[src/rtl/deck_controller.sv]
// Card deck sequencer: builds an ordered 52-card deck in external RAM, Fisher-Yates
// shuffles it in place with a seeded Galois LFSR, then deals cards on request.
module deck_controller #(
  parameter int          DECK_SIZE    = 52,
  parameter int          ADDR_W       = 6,
  parameter int          CARD_W       = 4,
  parameter logic [15:0] DEFAULT_SEED = 16'hACE1
) (
  input  logic              clk,
  input  logic              rst,
  input  logic              start,
  input  logic [15:0]       seed,
  input  logic              deal_req,
  output logic [CARD_W-1:0] card,
  output logic              card_valid,
  output logic              deal_err,
  output logic [ADDR_W-1:0] cards_left,
  output logic              busy,
  output logic              ready,
  output logic              ram_wr_en,
  output logic [ADDR_W-1:0] ram_addr,
  output logic [CARD_W-1:0] ram_data_in,
  input  logic [CARD_W-1:0] ram_data_out
);

  typedef enum logic [3:0] {
    IDLE      = 4'd0,
    INIT      = 4'd1,
    PICK      = 4'd2,
    RD_I      = 4'd3,
    RD_J      = 4'd4,
    WAIT_J    = 4'd5,
    WR_I      = 4'd6,
    WR_J      = 4'd7,
    READY     = 4'd8,
    DEAL_RD   = 4'd9,
    DEAL_WAIT = 4'd10
  } state_t;

  localparam logic [ADDR_W-1:0] LAST_IDX  = ADDR_W'(DECK_SIZE - 1);
  localparam logic [ADDR_W-1:0] FULL_DECK = ADDR_W'(DECK_SIZE);

  state_t              state_q;
  logic [15:0]         lfsr_q;
  logic [ADDR_W-1:0]   k_q;
  logic [3:0]          rank_q;
  logic [ADDR_W-1:0]   i_q;
  logic [ADDR_W-1:0]   j_q;
  logic [ADDR_W-1:0]   ptr_q;
  logic [CARD_W-1:0]   vi_q;
  logic [CARD_W-1:0]   card_q;
  logic                card_valid_q;
  logic                deal_err_q;
  logic [ADDR_W-1:0]   cards_left_q;
  logic                busy_q;
  logic                ready_q;
  logic                ram_wr_en_q;
  logic [ADDR_W-1:0]   ram_addr_q;
  logic [CARD_W-1:0]   ram_data_in_q;

  logic [15:0]         lfsr_d;
  logic [ADDR_W-1:0]   mask_d;
  logic [ADDR_W-1:0]   r_d;
  logic [3:0]          rank_d;

  // Galois right-shift step, taps 16'hB400
  function automatic logic [15:0] lfsr_step(input logic [15:0] s);
    return {1'b0, s[15:1]} ^ (s[0] ? 16'hB400 : 16'h0000);
  endfunction

  // Smallest all-ones mask covering v
  function automatic logic [ADDR_W-1:0] range_mask(input logic [ADDR_W-1:0] v);
    logic [ADDR_W-1:0] m;
    m = '0;
    for (int b = 0; b < ADDR_W; b++) begin
      if (m < v) m = {m[ADDR_W-2:0], 1'b1};
      else       m = m;
    end
    return m;
  endfunction

  // Rank 0..12 maps to card value 1..9 then 10 for 10/J/Q/K
  function automatic logic [CARD_W-1:0] init_card(input logic [3:0] rank);
    return (rank >= 4'd9) ? CARD_W'(10) : CARD_W'(rank + 4'd1);
  endfunction

  always_comb begin
    lfsr_d = lfsr_step(lfsr_q);
    mask_d = range_mask(i_q);
    r_d    = lfsr_q[ADDR_W-1:0] & mask_d;
    if (rank_q == 4'd12) rank_d = 4'd0;
    else                 rank_d = rank_q + 4'd1;
  end

  always_ff @(posedge clk) begin
    if (!rst) begin
      state_q       <= IDLE;
      lfsr_q        <= DEFAULT_SEED;
      k_q           <= '0;
      rank_q        <= 4'd0;
      i_q           <= '0;
      j_q           <= '0;
      ptr_q         <= '0;
      vi_q          <= '0;
      card_q        <= '0;
      card_valid_q  <= 1'b0;
      deal_err_q    <= 1'b0;
      cards_left_q  <= '0;
      busy_q        <= 1'b0;
      ready_q       <= 1'b0;
      ram_wr_en_q   <= 1'b0;
      ram_addr_q    <= '0;
      ram_data_in_q <= '0;
    end else if (start) begin
      // Restart from any state; the first INIT write is presented right away
      state_q       <= INIT;
      lfsr_q        <= (seed == 16'h0000) ? DEFAULT_SEED : seed;
      k_q           <= '0;
      rank_q        <= 4'd0;
      card_valid_q  <= 1'b0;
      deal_err_q    <= 1'b0;
      cards_left_q  <= '0;
      busy_q        <= 1'b1;
      ready_q       <= 1'b0;
      ram_wr_en_q   <= 1'b1;
      ram_addr_q    <= '0;
      ram_data_in_q <= init_card(4'd0);
    end else begin
      card_valid_q <= 1'b0;
      deal_err_q   <= 1'b0;
      case (state_q)
        IDLE: begin
          state_q <= IDLE;
        end
        INIT: begin
          if (k_q == LAST_IDX) begin
            ram_wr_en_q <= 1'b0;
            i_q         <= LAST_IDX;
            state_q     <= PICK;
          end else begin
            k_q           <= k_q + ADDR_W'(1);
            rank_q        <= rank_d;
            ram_addr_q    <= k_q + ADDR_W'(1);
            ram_data_in_q <= init_card(rank_d);
          end
        end
        PICK: begin
          lfsr_q <= lfsr_d;
          if (r_d <= i_q) begin
            j_q        <= r_d;
            ram_addr_q <= i_q;
            state_q    <= RD_I;
          end else begin
            state_q <= PICK;
          end
        end
        RD_I: begin
          ram_addr_q <= j_q;
          state_q    <= RD_J;
        end
        RD_J: begin
          vi_q    <= ram_data_out;
          state_q <= WAIT_J;
        end
        WAIT_J: begin
          ram_wr_en_q   <= 1'b1;
          ram_addr_q    <= i_q;
          ram_data_in_q <= ram_data_out;
          state_q       <= WR_I;
        end
        WR_I: begin
          ram_addr_q    <= j_q;
          ram_data_in_q <= vi_q;
          state_q       <= WR_J;
        end
        WR_J: begin
          ram_wr_en_q <= 1'b0;
          if (i_q == ADDR_W'(1)) begin
            ptr_q        <= '0;
            cards_left_q <= FULL_DECK;
            busy_q       <= 1'b0;
            ready_q      <= 1'b1;
            state_q      <= READY;
          end else begin
            i_q     <= i_q - ADDR_W'(1);
            state_q <= PICK;
          end
        end
        READY: begin
          if (deal_req && (cards_left_q != '0)) begin
            ram_addr_q <= ptr_q;
            ready_q    <= 1'b0;
            state_q    <= DEAL_RD;
          end else if (deal_req) begin
            deal_err_q <= 1'b1;
          end else begin
            state_q <= READY;
          end
        end
        DEAL_RD: begin
          state_q <= DEAL_WAIT;
        end
        DEAL_WAIT: begin
          card_q       <= ram_data_out;
          card_valid_q <= 1'b1;
          ptr_q        <= ptr_q + ADDR_W'(1);
          if (cards_left_q != '0) cards_left_q <= cards_left_q - ADDR_W'(1);
          else                    cards_left_q <= '0;
          ready_q      <= 1'b1;
          state_q      <= READY;
        end
        default: begin
          state_q     <= IDLE;
          ram_wr_en_q <= 1'b0;
          busy_q      <= 1'b0;
          ready_q     <= 1'b0;
        end
      endcase
    end
  end

  assign card        = card_q;
  assign card_valid  = card_valid_q;
  assign deal_err    = deal_err_q;
  assign cards_left  = cards_left_q;
  assign busy        = busy_q;
  assign ready       = ready_q;
  assign ram_wr_en   = ram_wr_en_q;
  assign ram_addr    = ram_addr_q;
  assign ram_data_in = ram_data_in_q;

endmodule
[config.mk]
export PLATFORM = ihp-sg13g2
export DESIGN_NAME = deck_controller
export DESIGN_NICKNAME = d
export VERILOG_FILES = /design/src/rtl/deck_controller.sv
export SDC_FILE = /design/constraint.sdc
export NUM_CORES = 1
export LEC_CHECK = 0
export BUFFER_PORTS_ARGS = -buffer_cell sg13g2_buf_1
export CELL_PAD_IN_SITES_DETAIL_PLACEMENT = 1
export CELL_PAD_IN_SITES_GLOBAL_PLACEMENT = 1
export CORE_MARGIN = 17
export CORE_UTILIZATION = 43
export CTS_CLUSTER_SIZE = 7
export DETAILED_ROUTE_END_ITERATION = 10
export PLACE_DENSITY = 0.83
export SYNTH_ARGS = -nofsm -noshare
export SYNTH_HDL_FRONTEND = slang
export SYNTH_SLANG_ARGS = --single-unit
[constraint.sdc]
create_clock -name clk -period 1.15 [get_ports clk]
set_input_delay 0.23 -clock clk [delete_from_list [all_inputs] [get_ports clk]]
set_output_delay 0.23 -clock clk [all_outputs]
set_load 0.02 [all_outputs]
After elaboration in Yosys (flattened, before gate mapping)
Index checks and enable logic that the tools add are counted.
{"block": "word_totals", "register_bits": 77, "output_inout_bits": 25, "wordCells": 142}
{"block": "op_classes", "addsub": 6, "order_cmp": 8, "eq_ne": 26, "muxes": 45, "bitwise": 7, "reduce_logical": 31}
{"operator": "$mux W6", "count": 13}
{"operator": "$mux W16", "count": 4}
{"operator": "$pmux W4 S10", "count": 1}
{"operator": "$pmux W6 S2", "count": 3}
{"operator": "$lt A6 B6 Y1", "count": 5}
{"operator": "$pmux W6 S5", "count": 1}
{"operator": "$mux W4", "count": 7}
{"operator": "$reduce_and A2 Y1", "count": 10}
{"operator": "$eq A4 B3 Y1 const B", "count": 4}
{"operator": "$eq A4 B4 Y1 const B", "count": 4}
{"operator": "$logic_not A16 Y1", "count": 1}
{"operator": "$reduce_or A8 Y1", "count": 2}
{"operator": "$xor A15 B16 Y16", "count": 1}
{"operator": "$add A6 B1 Y6 const B", "count": 2}
{"operator": "$mux W1", "count": 12}
{"operator": "$ne A2 B2 Y1 const B", "count": 6}
{"operator": "$ne A3 B3 Y1 const B", "count": 4}
{"operator": "$pmux W4 S3", "count": 1}
{"operator": "$sub A6 B1 Y6 const B", "count": 2}
{"operator": "$reduce_or A10 Y1", "count": 1}
{"operator": "$reduce_and A3 Y1", "count": 3}
{"operator": "$add A4 B1 Y4 const B", "count": 2}
{"operator": "$eq A4 B2 Y1 const B", "count": 2}
{"operator": "$reduce_and A4 Y1", "count": 2}
{"operator": "other kinds (22)", "count": 30}

Logic depth before layout (Yosys ltp)
Gate-level depths: netlist of the first run.
{"block": "depth", "word_depth": 17, "mapped_depth": 10, "depth_no_buf": 6}

Worst setup path before layout of the first run
OpenSTA, ideal clock, no wires.
{"block": "synth_path", "kind": "reg-to-reg", "startpoint": "register state_q[2]", "endpoint": "register j_q[0]", "setup_ns": 0.125, "arrival_time_ns": 1.074, "required_time_ns": 1.025, "slack_ns": -0.049, "stages_incl_launch_ff": 10, "path_buffers": 3, "path_cell_list": "dfrbpq_1 -> buf_8 -> nor2_2 -> nand3_1 -> buf_4 -> nor4_2 -> a221oi_1 -> buf_4 -> or2_1 -> a21oi_2"}
{"block": "synth_between", "elab_chain_len": 2}
{"element": "start: declaration", "line": "43", "source": "state_t state_q;"}
{"element": "start signal: assignment", "line": "97", "source": "state_q <= IDLE;"}
{"element": "start signal: assignment", "line": "116", "source": "state_q <= INIT;"}
{"element": "start signal: assignment", "line": "133", "source": "state_q <= IDLE;"}
{"element": "$eq A4 B2 Y1", "line": "131", "source": "case (state_q)"}
{"element": "$reduce_and A3 Y1 (no source line)"}
{"element": "end signal: assignment", "line": "150", "source": "j_q <= r_d;"}
{"element": "end: declaration", "line": "48", "source": "logic [ADDR_W-1:0] j_q;"}
No other way between the ends.
A chain may end at the register's enable or synchronous reset.

Worst setup path after layout of the first run
{"block": "layout_path", "startpoint": "register state_q[0]", "endpoint": "register ram_addr_q[0], in the netlist ram_addr[0]"}
{"block": "layout_between", "elab_chain_len": 4, "elab_cells_between_ends": 13}
{"element": "$eq A4 B3 Y1 / $eq A4 B2 Y1 (equally long branches)", "line": "131"}
{"element": "$reduce_or A2 Y1 (no source line)"}
{"element": "$reduce_bool A5 Y1 (no source line)"}
{"element": "$reduce_and A4 Y1 (no source line)"}
{"element": "end signal: assignment", "line": "143", "source": "ram_addr_q <= k_q + ADDR_W'(1);"}
{"element": "end signal: assignment", "line": "151", "source": "ram_addr_q <= i_q;"}
{"element": "end signal: assignment", "line": "158", "source": "ram_addr_q <= j_q;"}
{"element": "end: declaration", "line": "58", "source": "logic [ADDR_W-1:0] ram_addr_q;"}
Several ways; a longest one is shown, not always the timed one.

==> results of run 1 <==
through the flow:
stage	util	std cells	power (W)	instance area, sq um	TNS [ps]
finish	0.657	919	0.00775	13000	-11360
global route	0.657	919	0.00791	13000	-15220
CTS	0.600	888	0.00746	11900	-1770
detailed placement	0.527	820	0.00418	10400	-5250
global placement	0.527	820	0.00416	10400	-2680
floorplan	-	658	0.00401	9280	-100
registers in the layout (all words and copies together) (netlist names):
signal,cells
card_valid,1
ram_wr_en,1
state_q,4
rank_q,4
vi_q,4
ram_data_in,4
ptr_q,6
k_q,6
deal_err,1
ram_addr,6
i_q,6
cards_left,6
ready,1
card,4
j_q,6
busy,1
lfsr_q,16
repair_timing:
item                       in CTS  in global routing
setup buffers                  36                 36
resized for setup              77                136
hold buffers                    0                  0
setup endpoints to repair      66                 75
pin swaps                      42                 80
worst max-delay path by stage:
stage               depth (start not counted)     endpoint
global route                                8  ram_addr[0]
floorplan                                   9       j_q[0]
finish                                      8  ram_addr[0]
global placement                            7       j_q[4]
detailed placement                          8  ram_addr[0]
CTS                                         9       i_q[3]
logic make-up after synthesis:
group / after synthesis / synth area share
muxes: 12 / 0.0250
AOI/OAI and AO/OA: 153 / 0.173
and+or+nand+nor: 249 / 0.262
xor gates and xnor gates: 17 / 0.0283
DFF: 77 / 0.433
buffers and inverters: 73 / 0.0769
other: 1 / 0.000834
cell usage after synthesis, drive strengths merged (13+ instances only):
master | n | share of area
o21ai | 53 | 0.055
xnor2 | 14 | 0.023
nor4 | 13 | 0.021
dfrbpq | 77 | 0.43
a22oi | 24 | 0.030
nand3 | 22 | 0.023
nand2 | 61 | 0.053
nand2b | 15 | 0.016
and2 | 14 | 0.015
nor2b | 19 | 0.021
inv | 22 | 0.014
nor2 | 48 | 0.041
nor3 | 16 | 0.018
a21oi | 64 | 0.069
buf | 51 | 0.063
area by class of cell:
type	count	area, sq um
Fill cell	1341	6790
Multi-Input combinational cell	431	4700
Sequential cell	77	3800
Timing Repair Buffer	280	2970
Clock buffer	29	836
Tie cell	77	559
Inverter	22	129
Clock inverter	3	16.3
worst max-delay path, stage by stage (launching register included):
cell and delay, ps:
dfrbpq_2 230, buf_1 140, xor2_1 240, buf_2 150, a22oi_1 80, o21ai_1 160, nand2_1 120, and4_1 150
nor3_2 100
metal layers:
metal   track usage  up-vias
Metal5            0        -
Metal4       0.0140       14
Metal3        0.154      498
Metal2        0.349     3145
Metal1            -     2670
power breakdown:
| part | internal [W] | total [W] | switching [W] |
|---|---|---|---|
| logic | 0.000297 | 0.000715 | 0.000418 |
| registers | 0.00367 | 0.00371 | 0.0000398 |
| clock network | 0.00221 | 0.00332 | 0.00111 |
| total | 0.00618 | 0.00775 | 0.00157 |
==> flow_metrics.env, run 1 <==
export IMPL_reg2reg_slack_ps=-350
export IMPL_rows=37
export IMPL_core_area_sq_mm=0.0198
export IMPL_wl_per_cell_um=37.9
export IMPL_ir_worst_vdd_v=0.0172
export IMPL_vias=6327
export IMPL_period_minus_slack_ps=1500
export IMPL_rsz0062_at_grt="true"
export IMPL_cp_start_kind="flip-flop"
export IMPL_drc=0
export IMPL_drt_iter0_markers=719
export IMPL_skew_ps=6.54
export IMPL_syn_instance_count=582
export IMPL_hold_path_startpoint="seed[1]"
export IMPL_io_pins=49
export IMPL_floorplan_tapcells=0
export IMPL_synth_cell_types=37
export IMPL_crit_required_ps=1320
export IMPL_dp_hpwl_um=17100
export IMPL_holdPathEnd="lfsr_q[1]"
export IMPL_fmax_mhz=666
export IMPL_h_tree_depth=4
export IMPL_synth_top_flop_cell="dfrbpq_1"
export IMPL_grt_total_usage=0.123
export IMPL_r2r_start="state_q[0]"
export IMPL_dr_max_layer_used="Metal5"
export IMPL_critPathKind="flip-flop to flip-flop"
export IMPL_tritoncts="built"
export IMPL_clock_sinks=77
export IMPL_grt_pass1_vias=5774
export IMPL_violations="fanout limit, setup timing"
export IMPL_postSynthAreaPerCell_sq_um=15.0
export IMPL_whs_ps=147
export IMPL_final_cell_mix="buf_1, tiehi, dfrbpq_1"
export IMPL_clk_pin_slew_ps=30
export IMPL_fin_crit_sh=1.31
export IMPL_wl_metal3_um=12400
export IMPL_grt_max_degree=17
export IMPL_place_gp_congestion=0.505
export IMPL_grt_pass1_wl_um=42800
export IMPL_fin_ws_ps=-352
export IMPL_max_slew_margin=0.897
export IMPL_clk_latency_ps=310
export IMPL_antenna_found_initial=0
export IMPL_areaGrowthSynthToFinish_pct=49.5
export IMPL_leakagePower_nw=403
export IMPL_crit_path_max_fanout=5
export IMPL_via_per_inst=6.88
export IMPL_seq_area_frac_synth=0.433
export IMPL_mostFrequentLayoutCell="buf_1"
export IMPL_yosys_warnings=1
export IMPL_power_density_mw_per_mm2=595
export IMPL_die_width_um=176
export IMPL_drv_fanout=1
export IMPL_wl_metal2_um=17800
export IMPL_drtAntennaViolNets=0
export IMPL_finalSetupViolCount=76
export IMPL_fin_nets=930
export IMPL_netlist_area_sq_mm=0.00871
export IMPL_wirelength_um=34800
export IMPL_hold_viol=0
export IMPL_worst_setup_path_end_kind="flip-flop"
export IMPL_initial_utilization=0.440
export IMPL_firstDrtPassIters=4
export IMPL_min_delay_path_depth=3
export IMPL_reg2reg_depth=8
export IMPL_status="finished with violations"
export IMPL_cp_arrival_ps=1670
export IMPL_grt_overflow=0
export IMPL_dieArea_sq_mm=0.0311
export IMPL_ys_seq_elements=77
export IMPL_antenna_cells=0
export IMPL_worstHoldPathType="input port to flip-flop"
export IMPL_wl_metal4_um=4560
export IMPL_ctsRootBufferMaster="buf_8"
export IMPL_startpoint="state_q[0]"
export IMPL_portBuffers=48
export IMPL_final_max_slew_viol_count=0
export IMPL_clockBufferDepth=2
export IMPL_drive_gt1_frac=0.262
export IMPL_cts_buffers=17
export IMPL_r2r_end="ram_addr[0]"
export IMPL_dieHeight_um=176
export IMPL_maxCapViolCount=0
export IMPL_worstMarginPinSlew_ps=258
export IMPL_dp_slack_ps=-173
Note: power is estimated with default switching activity, not from simulation.
==> run 2: changes to the inputs <==
--- a/config.mk
+++ b/config.mk
@@ -12,6 +12,7 @@
 export CORE_UTILIZATION = 43
 export CTS_CLUSTER_SIZE = 7
 export DETAILED_ROUTE_END_ITERATION = 10
+export GPL_TIMING_DRIVEN = 0
 export PLACE_DENSITY = 0.83
 export SYNTH_ARGS = -nofsm -noshare
 export SYNTH_HDL_FRONTEND = slang
==> flow_metrics.env, run 2 (synthesized netlist as in run 1, its figures left out) <==
export IMPL_firstDrtPassIters=5
export IMPL_dp_slack_ps=-735
export IMPL_floorplan_tapcells=0
export IMPL_vias=6377
export IMPL_wl_metal4_um=4720
export IMPL_power_density_mw_per_mm2=582
export IMPL_clock_sinks=77
export IMPL_cp_arrival_ps=1750
export IMPL_multiInputGateArea_sq_mm=0.00468
export IMPL_cts_buffers=17
export IMPL_portBuffers=47
export IMPL_clockBufferDepth=2
export IMPL_areaGrowthSynthToFinish_pct=53.1
export IMPL_wirelength_um=36900
export IMPL_clk_latency_ps=300
export IMPL_wl_per_cell_um=40.8
export IMPL_fmax_mhz=636
export IMPL_antenna_cells=0
export IMPL_wl_metal3_um=13900
export IMPL_die_width_um=176
export IMPL_violations="fanout limit, setup timing"
export IMPL_dieArea_sq_mm=0.0311
export IMPL_core_area_sq_mm=0.0198
export IMPL_crit_path_max_fanout=7
export IMPL_path_cells="buf_8 > buf_16 > buf_1 > nor4_2 > nand2_2 > buf_2 > buf_8 > o21ai_1 > a221oi_1 > o21ai_1 > inv_1"
export IMPL_worstHoldPathType="input port to flip-flop"
export IMPL_mostFrequentLayoutCell="buf_1"
export IMPL_dp_hpwl_um=16900
export IMPL_tritoncts="built"
export IMPL_fin_area_sq_mm=0.0133
export IMPL_drive_gt1_frac=0.269
export IMPL_instances_no_fill=904
export IMPL_drtAntennaViolNets=0
export IMPL_largest_register_ff_count=16
export IMPL_fin_nets=915
export IMPL_final_max_slew_viol_count=0
export IMPL_rows=37
export IMPL_drv_fanout=1
export IMPL_fin_crit_sh=1.37
export IMPL_placed_area_sq_mm=0.00988
export IMPL_maxCapViolCount=0
export IMPL_ir_worst_vdd_v=0.0199
export IMPL_ctsRootBufferMaster="buf_8"
export IMPL_status="finished with violations"
export IMPL_via_per_inst=7.05
export IMPL_io_pins=49
export IMPL_antenna_found_initial=0
export IMPL_max_stage_delay_ps=200
export IMPL_rsz0062_at_grt="true"
export IMPL_regMostFlops="lfsr_q"
export IMPL_dieHeight_um=176
export IMPL_place_gp_congestion=0.486
export IMPL_grt_max_degree=17
export IMPL_wl_metal2_um=18100
export IMPL_period_minus_slack_ps=1570
export IMPL_final_cell_mix="buf_1, tiehi, dfrbpq_1"
export IMPL_h_tree_depth=4
export IMPL_critPathKind="flip-flop to flip-flop"
export IMPL_grt_pass1_wl_um=43500
export IMPL_hold_viol=0
export IMPL_drc=0
export IMPL_grt_overflow=0
export IMPL_regArea_sq_mm=0.00380
export IMPL_cp_slowest_cell="dfrbpq_2"
export IMPL_initial_utilization=0.440
export IMPL_drt_iter0_markers=644
export IMPL_max_slew_margin=0.879
export IMPL_worstMarginPinSlew_ps=302
export IMPL_worst_setup_path_end_kind="flip-flop"
export IMPL_finalSetupViolCount=77
export IMPL_grt_pass1_vias=5709
export IMPL_cp_start_kind="flip-flop"
export IMPL_clk_pin_slew_ps=30
export IMPL_fin_ws_ps=-421
export IMPL_crit_required_ps=1330
export IMPL_leakagePower_nw=404
export IMPL_path_buf_inv=6
export IMPL_critPathTopFamily="buffers and inverters"
export IMPL_grt_total_usage=0.126
export IMPL_fillCellCount=1307
export IMPL_dp_cells=741
export IMPL_skew_ps=6.43
export IMPL_whs_ps=124
run 2: changes by cell type in the layout (fill, tap and decap cells not counted), sizes merged:
cell  previous run  this run
buf            309       294
run 2: final timing paths:
path | endpoint | from | slack, ps | cells after the start
max | busy | i_q[4] | -420 | 11
min | lfsr_q[8] | seed[8] | 120 | 3
max reg2reg | busy | i_q[4] | -420 | 11
min reg2reg | ram_addr[0] | ram_addr[0] | 300 | 2
run 2: area by class of cell:
class / count / area share
buffer: 40 / 0.0482
clock buffer: 29 / 0.0627
clock inverter: 3 / 0.00122
inverter: 22 / 0.0106
multi-input combinational: 431 / 0.351
sequential: 77 / 0.285
tie: 77 / 0.0419
timing repair buffer: 225 / 0.200
run 2: report_power, final:
part / total (W) / internal [W] / switching (W)
logic: 0.000754 / 0.000327 / 0.000427
clock network: 0.00330 / 0.00221 / 0.00109
registers: 0.00371 / 0.00367 / 0.0000351
total: 0.00776 / 0.00621 / 0.00155
run 2: routing by layer:
layer	up-vias	track usage	part of all wire
Metal5	-	0	0.0039
Metal4	17	0.0109	0.13
Metal3	541	0.170	0.38
Metal2	3170	0.344	0.49
Metal1	2649	-	-
run 2: tightest hold or removal path, stage by stage:
cell	delay [ps]
buf_1	60
nand2_1	40
a21oi_1	50
run 2: metrics by stage:
stage	utilization	total power (W)	setup TNS [ps]
3_5_place_dp	0.499	0.00417	-35640
2_1_floorplan	-	0.00401	-100
5_1_grt	0.673	0.00793	-22180
4_1_cts	0.625	0.00747	-5960
6_report	0.673	0.00776	-17910
3_3_place_gp	0.486	0.00413	-16330
run 2: what timing repair did:
action,4_1_cts,5_1_grt
resized for setup,163,108
pin swaps,77,78
cloned,0,0
endpoints found under the setup margin,76,77
hold buffers,0,0
setup buffers,89,66
==> run 3: changes to the inputs <==
--- a/config.mk
+++ b/config.mk
@@ -8,12 +8,13 @@
 export BUFFER_PORTS_ARGS = -buffer_cell sg13g2_buf_1
 export CELL_PAD_IN_SITES_DETAIL_PLACEMENT = 1
 export CELL_PAD_IN_SITES_GLOBAL_PLACEMENT = 1
-export CORE_MARGIN = 17
+export CORE_MARGIN = 20
 export CORE_UTILIZATION = 43
 export CTS_CLUSTER_SIZE = 7
 export DETAILED_ROUTE_END_ITERATION = 10
 export GPL_TIMING_DRIVEN = 0
-export PLACE_DENSITY = 0.83
+export PLACE_DENSITY_LB_ADDON = 0.1
+export RECOVER_POWER = 25
 export SYNTH_ARGS = -nofsm -noshare
 export SYNTH_HDL_FRONTEND = slang
 export SYNTH_SLANG_ARGS = --single-unit
==> flow_metrics.env, run 3 (synthesized netlist as in run 1, its figures left out) <==
export IMPL_clock_sinks=77
export IMPL_core_area_sq_mm=0.0193
export IMPL_dp_hpwl_um=17100
export IMPL_maxCapViolCount=0
export IMPL_grt_pass1_wl_um=42300
export IMPL_final_cell_mix="buf_1, tiehi, dfrbpq_1"
export IMPL_tritoncts="built"
export IMPL_regArea_sq_mm=0.00380
export IMPL_vias=6052
export IMPL_dieHeight_um=182
export IMPL_wirelength_um=33100
export IMPL_antenna_cells=0
export IMPL_floorplan_tapcells=0
export IMPL_fillCellCount=1280
export IMPL_worstMarginPinSlew_ps=323
export IMPL_grt_pass1_vias=5543
export IMPL_hold_viol=0
export IMPL_wl_per_cell_um=36.8
export IMPL_violations="fanout limit, setup timing"
export IMPL_fin_crit_sh=1.30
export IMPL_status="finished with violations"
export IMPL_ctsRootBufferMaster="buf_8"
export IMPL_crit_required_ps=1350
export IMPL_fin_ws_ps=-343
export IMPL_clockBufferDepth=2
export IMPL_rows=36
export IMPL_place_gp_congestion=0.501
export IMPL_mostFrequentLayoutCell="buf_1"
export IMPL_drt_iter0_markers=603
export IMPL_die_width_um=182
export IMPL_rsz0062_at_grt="true"
export IMPL_hold_buffers=0
export IMPL_finalSetupTns_ps=-15450
export IMPL_cts_buffers=17
export IMPL_largest_register_ff_count=16
export IMPL_ir_worst_vdd_v=0.0245
export IMPL_grt_total_usage=0.114
export IMPL_drive_gt1_frac=0.268
export IMPL_antenna_found_initial=0
export IMPL_clk_latency_ps=320
export IMPL_reg2reg_depth=9
export IMPL_critPathKind="flip-flop to flip-flop"
export IMPL_dp_slack_ps=-829
export IMPL_fin_nets=910
export IMPL_leakagePower_nw=377
export IMPL_power_density_mw_per_mm2=581
export IMPL_cp_start_kind="flip-flop"
export IMPL_firstDrtPassIters=4
export IMPL_cp_arrival_ps=1690
export IMPL_final_max_slew_viol_count=0
export IMPL_areaGrowthSynthToFinish_pct=52.4
export IMPL_clk_pin_slew_ps=30
export IMPL_regMostFlops="lfsr_q"
export IMPL_max_slew_margin=0.871
export IMPL_drtAntennaViolNets=0
export IMPL_skew_ps=26.0
export IMPL_period_minus_slack_ps=1490
export IMPL_drv_fanout=1
export IMPL_initial_utilization=0.450
export IMPL_finalSetupViolCount=77
export IMPL_crit_path_max_fanout=3
export IMPL_grt_max_degree=17
export IMPL_worst_setup_path_end_kind="flip-flop"
export IMPL_fmax_mhz=670
export IMPL_drc=0
export IMPL_grt_overflow=0
export IMPL_multiInputGateArea_sq_mm=0.00472
export IMPL_worstHoldPathType="input port to flip-flop"
export IMPL_min_delay_path_depth=3
export IMPL_dieArea_sq_mm=0.0332
export IMPL_via_per_inst=6.73
export IMPL_portBuffers=47
export IMPL_io_pins=49
export IMPL_h_tree_depth=4
[run 3: cell count changes in the layout (fill, tap and decap cells not counted), moves of 3 or more]
cell     before  now
nor2b_2       8   11
buf_4        12    9
a21oi_2      29   37
buf_2        34   31
a21oi_1      35   27
nor2b_1      11    8
[run 3: repair_timing]
action                                  4_1_cts  5_1_grt
pin swaps                                    82       78
endpoints found under the setup margin       77       77
setup buffers                               107       61
gates resized for setup                     176       91
[run 3: final timing paths]
| check | from | to | slack (ps) |
|---|---|---|---|
| setup / recovery | i_q[5] | ram_addr[2] | -340 |
| hold / removal | seed[2] | lfsr_q[2] | 140 |
| setup reg to reg | i_q[5] | ram_addr[2] | -340 |
| hold reg to reg | ram_addr[5] | ram_addr[5] | 280 |
[run 3: where the power goes]
part           switching [W]  internal (W)
Combinational       0.000417      0.000331
Clock                0.00105       0.00221
Sequential         0.0000307       0.00367
[run 3: layout make-up]
type,instances,area share
Buffer,36,0.0398
Clock buffer,29,0.0630
Clock inverter,3,0.00123
Inverter,22,0.0105
Multi-Input combinational cell,431,0.356
Sequential cell,77,0.286
Tie cell,77,0.0421
Timing Repair Buffer,224,0.201
[run 3: per-layer routing]
metal / GRT usage / vias up / wire (um)
Metal3: 0.160 / 437 / 12700
Metal1: - / 2634 / -
Metal5: 0 / - / 55
Metal4: 0.00849 / 9 / 3340
Metal2: 0.304 / 2972 / 17000
[run 3: per-stage QoR]
step | util | std cells | power [W] | instance area [sq um] | hold slack [ps]
2_1_floorplan | - | 658 | 0.00401 | 9280 | 274
3_3_place_gp | 0.498 | 705 | 0.00413 | 9620 | 281
3_5_place_dp | 0.511 | 741 | 0.00417 | 9880 | 285
4_1_cts | 0.650 | 854 | 0.00751 | 12600 | 113
5_1_grt | 0.686 | 899 | 0.00788 | 13300 | 103
6_report | 0.686 | 899 | 0.00771 | 13300 | 135
[run 3: critical path: stages (launching register included)]
cell,delay (ps)
dfrbpq_1,180
buf_8,80
or3_1,190
a22oi_1,190
nor2b_2,90
o21ai_1,190
buf_2,150
buf_1,100
and4_1,150
nor3_1,40
